<file path="config.mk">
export PLATFORM = asap7
export DESIGN_NAME = dcache_nway
export DESIGN_NICKNAME = d
export VERILOG_FILES = /design/src/rtl/dcache_nway.sv
export SDC_FILE = /design/constraint.sdc
export NUM_CORES = 2
export LEC_CHECK = 0
export BUFFER_PORTS_ARGS = -buffer_cell BUFx4_ASAP7_75t_R
export CAP_MARGIN = 20
export CORE_AREA = 1 1 66.4 66.6
export CORNER = TC
export CTS_CLUSTER_SIZE = 24
export DETAILED_ROUTE_END_ITERATION = 10
export DIE_AREA = 0 0 67.4 67.6
export GPL_ROUTABILITY_DRIVEN = 0
export GPL_TIMING_DRIVEN = 0
export PLACE_DENSITY = 0.58
export SLEW_MARGIN = 20
export SYNTH_ARGS = -nofsm -noshare
export SYNTH_HDL_FRONTEND = slang
export SYNTH_SLANG_ARGS = --single-unit
</file>
<file path="constraint.sdc">
# times in ps, capacitances in fF
create_clock -name CLK -period 1200 [get_ports CLK]
set_clock_uncertainty 15 [all_clocks]
set_input_delay 120 -clock CLK [delete_from_list [all_inputs] [get_ports CLK]]
set_output_delay 120 -clock CLK [all_outputs]
set_load 2 [all_outputs]
</file>
<file path="src/rtl/dcache_nway.sv">
// N-way set-associative write-back, write-allocate data cache with true-LRU age counters and burst line transfers.
// Optional hit/miss statistic write on halt is enabled by defining DCACHE_STATS_EN.
module dcache_nway #(
    parameter int WAYS     = 2,
    parameter int SETS     = 8,
    parameter int BLKWORDS = 2
) (
    input  logic        CLK,
    input  logic        nRST,
    input  logic        dmemREN,
    input  logic        dmemWEN,
    input  logic [31:0] dmemaddr,
    input  logic [31:0] dmemstore,
    input  logic        halt,
    output logic        dhit,
    output logic [31:0] dmemload,
    output logic        flushed,
    output logic        dREN,
    output logic        dWEN,
    output logic [31:0] daddr,
    output logic [31:0] dstore,
    input  logic [31:0] dload,
    input  logic        dwait
);
    localparam int WAYW = $clog2(WAYS);
    localparam int IDXW = $clog2(SETS);
    localparam int BOW  = $clog2(BLKWORDS);
    localparam int TAGW = 30 - BOW - IDXW;
    localparam int NFR  = SETS * WAYS;
    localparam int FW   = $clog2(NFR) + 1;
    localparam logic [BOW-1:0] K_LAST = BOW'(BLKWORDS - 1);

`ifdef DCACHE_STATS_EN
    typedef enum logic [2:0] {IDLE, WB, FILL, FLUSH_CHK, FLUSH_WB, COUNT, HALT} state_t;
`else
    typedef enum logic [2:0] {IDLE, WB, FILL, FLUSH_CHK, FLUSH_WB, HALT} state_t;
`endif

    state_t            r_state;
    logic              r_valid [SETS][WAYS];
    logic              r_dirty [SETS][WAYS];
    logic [TAGW-1:0]   r_tag   [SETS][WAYS];
    logic [WAYW-1:0]   r_age   [SETS][WAYS];
    logic [31:0]       r_data  [SETS][WAYS][BLKWORDS];
    logic [TAGW-1:0]   r_req_tag;
    logic [IDXW-1:0]   r_req_idx;
    logic [WAYW-1:0]   r_victim;
    logic [BOW-1:0]    r_k;
    logic [FW-1:0]     r_f;
`ifdef DCACHE_STATS_EN
    logic [31:0]       r_hit_count;
    logic [31:0]       r_miss_count;
`endif

    logic [TAGW-1:0]   w_tag;
    logic [IDXW-1:0]   w_idx;
    logic [BOW-1:0]    w_boff;
    logic              w_req;
    logic [WAYS-1:0]   w_match;
    logic              w_hit;
    logic [WAYW-1:0]   w_hitway;
    logic [WAYW-1:0]   w_victim;
    logic              w_flushing;
    logic [IDXW-1:0]   w_set;
    logic [WAYW-1:0]   w_way;
    logic              w_touch_en;
    logic [IDXW-1:0]   w_touch_set;
    logic [WAYW-1:0]   w_touch_way;
    logic              w_unused;

    assign w_tag    = dmemaddr[31 -: TAGW];
    assign w_idx    = dmemaddr[2 + BOW +: IDXW];
    assign w_boff   = dmemaddr[2 +: BOW];
    assign w_req    = dmemREN | dmemWEN;
    assign w_unused = &{1'b0, dmemaddr[1:0]};

    for (genvar gi = 0; gi < WAYS; gi++) begin : g_match
        assign w_match[gi] = r_valid[w_idx][gi] && (r_tag[w_idx][gi] == w_tag);
    end
    assign w_hit = |w_match;

    always_comb begin
        w_hitway = '0;
        for (int i = 0; i < WAYS; i++)
            if (w_match[i]) w_hitway = WAYW'(i);
    end

    // Oldest way first, then overridden by the lowest-index invalid way if any exists.
    always_comb begin
        w_victim = '0;
        for (int i = 0; i < WAYS; i++)
            if (r_age[w_idx][i] == WAYW'(WAYS - 1)) w_victim = WAYW'(i);
        for (int i = WAYS - 1; i >= 0; i--)
            if (!r_valid[w_idx][i]) w_victim = WAYW'(i);
    end

    assign dhit     = (r_state == IDLE) && !halt && w_req && w_hit;
    assign dmemload = (dhit && dmemREN) ? r_data[w_idx][w_hitway][w_boff] : 32'h0;
    assign flushed  = (r_state == HALT);

    assign w_flushing = (r_state == FLUSH_CHK) || (r_state == FLUSH_WB);
    assign w_set      = w_flushing ? r_f[IDXW-1:0]     : r_req_idx;
    assign w_way      = w_flushing ? r_f[IDXW +: WAYW] : r_victim;

    always_comb begin
        w_touch_en  = 1'b0;
        w_touch_set = w_idx;
        w_touch_way = w_hitway;
        if (dhit) begin
            w_touch_en = 1'b1;
        end else if (r_state == FILL && !dwait && r_k == K_LAST) begin
            w_touch_en  = 1'b1;
            w_touch_set = r_req_idx;
            w_touch_way = r_victim;
        end
    end

    always_comb begin
        dREN   = 1'b0;
        dWEN   = 1'b0;
        daddr  = 32'h0;
        dstore = 32'h0;
        case (r_state)
            WB, FLUSH_WB: begin
                dWEN   = 1'b1;
                daddr  = {r_tag[w_set][w_way], w_set, r_k, 2'b00};
                dstore = r_data[w_set][w_way][r_k];
            end
            FILL: begin
                dREN  = 1'b1;
                daddr = {r_req_tag, r_req_idx, r_k, 2'b00};
            end
`ifdef DCACHE_STATS_EN
            COUNT: begin
                dWEN   = 1'b1;
                daddr  = 32'h0000_3100;
                dstore = r_hit_count - r_miss_count;
            end
`endif
            default: ;
        endcase
    end

    always_ff @(posedge CLK) begin
        if (dhit && dmemWEN)
            r_data[w_idx][w_hitway][w_boff] <= dmemstore;
        if (r_state == FILL && !dwait)
            r_data[r_req_idx][r_victim][r_k] <= dload;
    end

    always_ff @(posedge CLK or negedge nRST) begin
        if (!nRST) begin
            r_state   <= IDLE;
            r_req_tag <= '0;
            r_req_idx <= '0;
            r_victim  <= '0;
            r_k       <= '0;
            r_f       <= '0;
            for (int s = 0; s < SETS; s++)
                for (int w = 0; w < WAYS; w++) begin
                    r_valid[s][w] <= 1'b0;
                    r_dirty[s][w] <= 1'b0;
                    r_tag[s][w]   <= '0;
                    r_age[s][w]   <= WAYW'(w);
                end
`ifdef DCACHE_STATS_EN
            r_hit_count  <= '0;
            r_miss_count <= '0;
`endif
        end else begin
            // Touched way becomes youngest; only ways younger than it age, keeping ages a permutation.
            if (w_touch_en)
                for (int i = 0; i < WAYS; i++)
                    if (WAYW'(i) == w_touch_way)
                        r_age[w_touch_set][i] <= '0;
                    else if (r_age[w_touch_set][i] < r_age[w_touch_set][w_touch_way])
                        r_age[w_touch_set][i] <= r_age[w_touch_set][i] + WAYW'(1);
`ifdef DCACHE_STATS_EN
            if (dhit) r_hit_count <= r_hit_count + 32'd1;
`endif
            case (r_state)
                IDLE: begin
                    if (halt) begin
                        r_state <= FLUSH_CHK;
                        r_f     <= '0;
                    end else if (w_req) begin
                        if (w_hit) begin
                            if (dmemWEN) r_dirty[w_idx][w_hitway] <= 1'b1;
                        end else begin
                            r_req_tag <= w_tag;
                            r_req_idx <= w_idx;
                            r_victim  <= w_victim;
                            r_k       <= '0;
                            r_state   <= (r_valid[w_idx][w_victim] && r_dirty[w_idx][w_victim]) ? WB : FILL;
                        end
                    end
                end
                WB: begin
                    if (!dwait) begin
                        r_k <= r_k + BOW'(1);
                        if (r_k == K_LAST) r_state <= FILL;
                    end
                end
                FILL: begin
                    if (!dwait) begin
                        r_k <= r_k + BOW'(1);
                        if (r_k == K_LAST) begin
                            r_valid[r_req_idx][r_victim] <= 1'b1;
                            r_dirty[r_req_idx][r_victim] <= 1'b0;
                            r_tag[r_req_idx][r_victim]   <= r_req_tag;
`ifdef DCACHE_STATS_EN
                            r_miss_count <= r_miss_count + 32'd1;
`endif
                            r_state <= IDLE;
                        end
                    end
                end
                FLUSH_CHK: begin
                    if (r_f == FW'(NFR)) begin
`ifdef DCACHE_STATS_EN
                        r_state <= COUNT;
`else
                        r_state <= HALT;
`endif
                    end else if (r_dirty[w_set][w_way]) begin
                        r_k     <= '0;
                        r_state <= FLUSH_WB;
                    end else begin
                        r_f <= r_f + FW'(1);
                    end
                end
                FLUSH_WB: begin
                    if (!dwait) begin
                        r_k <= r_k + BOW'(1);
                        if (r_k == K_LAST) begin
                            r_dirty[w_set][w_way] <= 1'b0;
                            r_f     <= r_f + FW'(1);
                            r_state <= FLUSH_CHK;
                        end
                    end
                end
`ifdef DCACHE_STATS_EN
                COUNT: begin
                    if (!dwait) r_state <= HALT;
                end
`endif
                HALT: ;
                default: r_state <= IDLE;
            endcase
        end
    end
endmodule

</file>
# --- Word-level counts from Yosys, hierarchy flattened ---
# Memory sizes are Yosys's and may differ from the RTL's.
# Cells that the tools add are included.
op_classes:
  n_addsub: 4
  n_mul: 0
  n_div: 0
  order_cmp: 22
  n_eq_ne: 27
  shifts: 0
  muxes: 143
  n_bitwise: 26
  reduce_logical: 36
ops:
  columns: ["cell", "n"]
  rows:
  - ["2-to-1 mux 128 bit", 4]
  - ["2-to-1 mux 64 bit", 8]
  - ["bitwise mux 416 bit", 1]
  - ["2-to-1 mux 32 bit", 10]
  - ["binary-select mux 52 bit (select 3 bit)", 2]
  - ["2-to-1 mux 52 bit", 5]
  - ["2-to-1 mux 16 bit", 13]
  - ["demux 52 bit (select 3 bit)", 1]
  - ["demux 64 bit (select 1 bit)", 2]
  - ["OR reduction 128 bit", 1]
  - ["2-to-1 mux 26 bit", 4]
  - ["bitwise AND 16 bit", 4]
  - ["demux 32 bit (select 1 bit)", 2]
  - ["NOT 16 bit", 4]
  - ["one-hot mux 32 bit (2 select lines)", 1]
  - ["equality test 26 bit", 2]
  - ["one-hot mux 16 bit (3 select lines)", 1]
  - ["2-to-1 mux 3 bit", 15]
  - ["2-to-1 mux 1 bit", 37]
  - ["bitwise mux 16 bit", 2]
  - ["bitwise OR 16 bit", 2]
  - ["binary-select mux 2 bit (select 3 bit)", 5]
  - ["demux 2 bit (select 3 bit)", 5]
  - ["!= test 2 bit (second input constant)", 15]
  - ["other kinds (38)", 112]
word_totals:
  regBits: 503
  latch_bits: 0
  ram_bits: 1024
  rom_bits: 0
  input_bits: 102
  output_inout_bits: 100
  elab_cells: 329
  n_memories: 1
memory_table:
  columns: ["memory", "words", "width", "read_ports", "rd_ports_with_merged_regs", "write_ports", "line_no", "source"]
  rows:
  - ["r_data", 8, 128, 2, 0, 1, "44", "logic [31:0] r_data [SETS][WAYS][BLKWORDS];"]

# --- Logic depth before layout (Yosys ltp) ---
logic_depth:
  ltp_word: 23
  depth_mapped: 17
  ltp_nobuf: 11

# --- Least setup slack after synthesis ---
# Ideal clock, no wire load.
synth_path:
  kind: "input to output"
  startpoint: "input port dmemaddr[3]"
  endpoint: "output port dmemload[30]"
  t_arrival_ps: 579.1
  required_ps: 1065.0
  path_slack_ps: 485.9
  stages: 14
  path_buffers: 4
  cell_sequence: "BUFx6f -> BUFx6f -> BUFx6f -> AND2x2 -> AO21x1 -> OA22x2 -> AO33x2 -> OR5x1 -> OR4x1 -> OR5x1 -> BUFx2 -> OR5x1 -> OA211x2 -> OA21x2"
synth_between:
  elab_chain_cells: 15
  elab_cells_between_ends: 24
  classes_between: "eq/ne (2); mux (14); bitwise (2); reduce/logical (5); memory (1)"
synth_lines:
  columns: ["item", "line_no", "source"]
  rows:
  - ["start, declared", "12", "input logic [31:0] dmemaddr,"]
  - ["NOT 3 -> 4 bit (not written as such)", "78", "assign w_match[gi] = r_valid[w_idx][gi] && (r_tag[w_idx][gi] == w_tag);"]
  - ["binary-select mux 52 bit (select 3 bit)", "78", null]
  - ["2-to-1 mux 52 bit (not written as such) (2 in series)", "78", null]
  - ["equality test 26 bit", "78", null]
  - ["logical AND 1 bit", "78", null]
  - ["2-to-1 mux 1 bit", "85", "if (w_match[i]) w_hitway = WAYW'(i);"]
  - ["NOT 1 -> 2 bit (not written as such)", "98", "assign dmemload = (dhit && dmemREN) ? r_data[w_idx][w_hitway][w_boff] : 32'h0;"]
  - ["2-to-1 mux 64 bit (not written as such) (3 in series)", "98", null]
  - ["2-to-1 mux 32 bit (not written as such) (3 in series)", "98", null]
  - ["2-to-1 mux 32 bit (*)", "98", null]
  - ["end, declared", "16", "output logic [31:0] dmemload,"]
# Mark *: on every way between the ends. The rest lies on a longest branch, timed or not. The select of a mux whose other input is x is not followed.

# --- Worst setup path in the final report ---
layout_path:
  startpoint: "register r_state[2]"
  endpoint: "output port dstore[26]"
layout_between:
  elab_chain_cells: 11
  elab_cells_between_ends: 16
  classes_between: "eq/ne (3); mux (9); bitwise (1); reduce/logical (2); memory (1)"
layout_lines:
  columns: ["item", "line_no", "source"]
  rows:
  - ["start, declared", "39", "state_t r_state;"]
  - ["start signal, assigned", "194", "r_state <= (r_valid[w_idx][w_victim] && r_dirty[w_idx][w_victim]) ? WB : FILL;"]
  - ["equality test 3 x 2 -> 1 bit / equality test 3 bit (equally long branches)", "101, 123", null]
  - ["logical OR 1 bit", "101", "assign w_flushing = (r_state == FLUSH_CHK) || (r_state == FLUSH_WB);"]
  - ["2-to-1 mux 3 bit / 2-to-1 mux 1 bit (equally long branches)", "102, 103", null]
  - ["memory (8 x 128 bit) / NOT 1 -> 2 bit (equally long branches)", null, null]
  - ["2-to-1 mux 64 bit (not written as such) (3 in series)", "127", "dstore = r_data[w_set][w_way][r_k];"]
  - ["2-to-1 mux 32 bit (not written as such) (3 in series)", "127", null]
  - ["2-to-1 mux 32 bit (*)", "123", "case (r_state)"]
  - ["end, declared", "21", "output logic [31:0] dstore,"]
# Marked as above.

==> impl_metrics.json <==
{
  "finalSetupViolCount": 0,
  "diodes": 0,
  "finalWirelength_um": 78100,
  "numCtsBuffers": 85,
  "worstSetupPathType": "reg2out",
  "required_ps": 1065,
  "cts_tree": "built",
  "cp_num_buf_inv": 8,
  "start_kind": "register",
  "hp-class": "in2async",
  "cpLargestDelayFamily": "buffers and inverters",
  "initial_core_util_pct": 29.9,
  "cts_resized": 0,
  "critPathMaxFanout": 10,
  "p_per_area_mw_per_mm2": 7860,
  "regArea_um2": 489,
  "yosys.area.top_type_share_pct": 23.4,
  "cts_root_buf": "BUFx16f",
  "core_area_mm2": 0.00427,
  "slowest_delay_ps": 130,
  "vdd_ir_drop_max_mv": 3.46,
  "synth.distinct_cells": 53,
  "drt_iter0_drc": 5171,
  "grt_usage_pct": 19.4,
  "avgViaCountPerCell": 12.0,
  "fp.dieW_um": 67.4,
  "post_drt_wl_per_cell_um": 7.31,
  "crit_path_frequent_cell": "BUFx2",
  "synth_seq_area_share_pct": 38.3,
  "multiInputGateArea_um2": 695,
  "drt_first_pass_iters": 9,
  "yosys_most_used_dff": "DFFHQNx1",
  "cap_viol_max_count": 0,
  "post-route-drc-count": 0,
  "htreeDepth": 3,
  "finalHoldViolations": 0,
  "slew_headroom_pct": 24.4,
  "clock-sinks": 1527,
  "clk_latency_ps": 120,
  "clkPwrFrac_pct": 13.4,
  "drive_gt1_share_pct": 42.0,
  "portBuffers": 193,
  "post-route-period-util_pct": 96.6,
  "tns_ps": 0,
  "leakage_nw": 1280,
  "tightest_slew_ps": 242,
  "ys_async_sr_fraction_pct": 32.9,
  "status": "finished clean",
  "switching_power_mw": 5.14,
  "ant_nets": 0,
  "ys_ff_latch": 1527,
  "cp_slowest_cell": "NAND2x1",
  "path_cells": "BUFx2 -> INVx1 -> OR3x1 -> BUFx2 -> AO21x1 -> BUFx2 -> NAND2x1 -> OR2x2 -> BUFx2 -> BUFx2 -> BUFx2 -> OA22x2 -> AND3x1 -> OR3x1 -> AOI21x1 -> BUFx4",
  "path_clk_slew_ps": 16,
  "synth_cells": 9100,
  "num_rows": 242,
  "fin_nets": 9997,
  "grt_pass1_vias": 96800,
  "ctsLongestPathBuffers": 3,
  "post-route-util_pct": 32.7,
  "end_kind": "primary output",
  "grt_max_degree": 102,
  "final_cell_mix": "OA21x2, NAND2x1, DFFHQNx1",
  "intPower_mw": 5.82,
  "arrival_ps": 1024,
  "combPwrFrac_pct": 57.0,
  "final_common_cell": "OA21x2",
  "period_minus_slack_ps": 1159,
  "synthTopCellsByArea": "DFFHQNx1, DFFASRHQNx1, OA21x2",
  "die_area_mm2": 0.00456,
  "synth.avg_cell_area_um2": 0.140,
  "dp_hpwl_um": 56100,
  "overflow": 0,
  "yosysTopAreaCell": "DFFHQNx1",
  "p_sw_share_pct": 46.9,
  "num_vias": 129000,
  "fill_cells": 18800,
  "reg2reg_slack_ps": 432,
  "io-pin-count": 202,
  "rsz0062_at_grt": "no",
  "final_max_slew_viol_count": 0,
  "yosys_warnings": 1,
  "grt_pass1_wl_um": 95100,
  "max_freq_mhz": 862,
  "area_growth_pct": 9.14,
  "die_y_um": 67.6,
  "power_frac_seq_pct": 29.6,
  "synthesis.area_mm2": 0.00128
}
## kinds of logic after synthesis
logic type / share of synthesized area [%]
fa+ha+maj: 0.0103
buf+inv: 7.29
simple gates: 15.1
compound gates: 39.1
other cells: 0.00685
flops: 38.3
xor+xnor: 0.188
## layout make-up
| class | instances | area share [%] |
|---|---|---|
| Sequential cell | 1527 | 35.1 |
| Buffer | 1022 | 5.99 |
| Multi-Input combinational cell | 6329 | 49.9 |
| Tie cell | 505 | 1.58 |
| Inverter | 220 | 0.695 |
| Tap cell | 728 | 1.52 |
| Clock buffer | 126 | 3.20 |
| Clock inverter | 31 | 0.398 |
| Timing Repair Buffer | 205 | 1.68 |
## stage by stage
stage          instance area [um2]  power [mW]  hold WS [ps]  instances  setup slack (ps)
2_1_floorplan                 1300        6.87          38.0       9603               486
3_3_place_gp                  1340        8.98          39.8      10500               239
3_5_place_dp                  1340        9.01          40.3      10500               239
4_1_cts                       1390        10.4          11.1      10700               106
5_1_grt                       1390        10.7          28.5      10700              91.7
6_report                      1390        11.0          35.3      10700              40.6
## synth_stat cells (all sizes together), types with 2 or more instances
| cell type | number |
|---|---|
| NOR2 | 70 |
| AO33 | 10 |
| AO211 | 12 |
| AND4 | 42 |
| OR5 | 56 |
| OR4 | 98 |
| DFFHQN | 1024 |
| AOI21 | 652 |
| NOR3 | 17 |
| OAI22 | 470 |
| OR3 | 248 |
| AO21 | 322 |
| OAI21 | 70 |
| OA33 | 94 |
| AO32 | 57 |
| OA221 | 2 |
| AO22 | 10 |
| DFFASRHQN | 503 |
| AOI211 | 19 |
| OA21 | 1342 |
| NAND2 | 1080 |
| OA31 | 10 |
| INV | 220 |
| XNOR2 | 14 |
| OR2 | 26 |
| OA211 | 613 |
| AOI221 | 5 |
| AND2 | 208 |
| BUF | 1022 |
| AO221 | 31 |
| AOI22 | 24 |
| NAND3 | 6 |
| OA222 | 113 |
| OA22 | 337 |
| AND3 | 247 |
| AND5 | 21 |
## repair_timing
action                    4_1_cts  5_1_grt
hold endpoints to repair       55        0
hold buffers                    4        0
setup buffers                   0        0
## sequential cells by signal, indices dropped and copies added, names as in the netlist
name and flops:
r_age 16, r_req_tag 26, r_dirty 16, r_k 1, r_f 5, r_valid 16, r_tag 416, r_req_idx 3
r_data 1024, r_state 3, r_victim 1
## power groups by stage
stage	Sequential (mW)	Combinational, mW	Clock (mW)
after floorplan	3.06	3.80	0
after global placement	3.26	5.72	0
after detailed placement	3.26	5.75	0
after CTS	3.22	5.76	1.44
after global routing	3.25	5.98	1.48
final	3.25	6.25	1.47
## worst paths after layout
kind                                         from                     end  cells after the start
setup / recovery           r_state[2]$_DFFE_PN0P_              dstore[26]                     16
setup reg to reg           r_state[2]$_DFFE_PN0P_  r_dirty[1]$_DFFE_PN0P_                     13
min in group CLK           r_valid[8]$_DFFE_PN0P_  r_valid[8]$_DFFE_PN0P_                      1
hold reg to reg            r_valid[8]$_DFFE_PN0P_  r_valid[8]$_DFFE_PN0P_                      1
hold / removal                               nRST  r_tag[218]$_DFFE_PN0P_                      4
max in group asynchronous                    nRST  r_tag[405]$_DFFE_PN0P_                      7
## worst min-delay path: cells and delay by family
kind                   cells  cell delay (ps)
buffers and inverters      4               70
## per-layer routing
layer / up-vias / GRT usage [%] / wire length (um)
M1: 34800 / - / -
M2: 67900 / 33.4 / 19100
M3: 19200 / 33.6 / 31300
M4: 5670 / 17.8 / 17800
M5: 1206 / 11.6 / 8220
M6: 44 / 1.35 / 1640
M7: - / 0 / 38
Note: power is estimated with default switching activity, not from simulation.
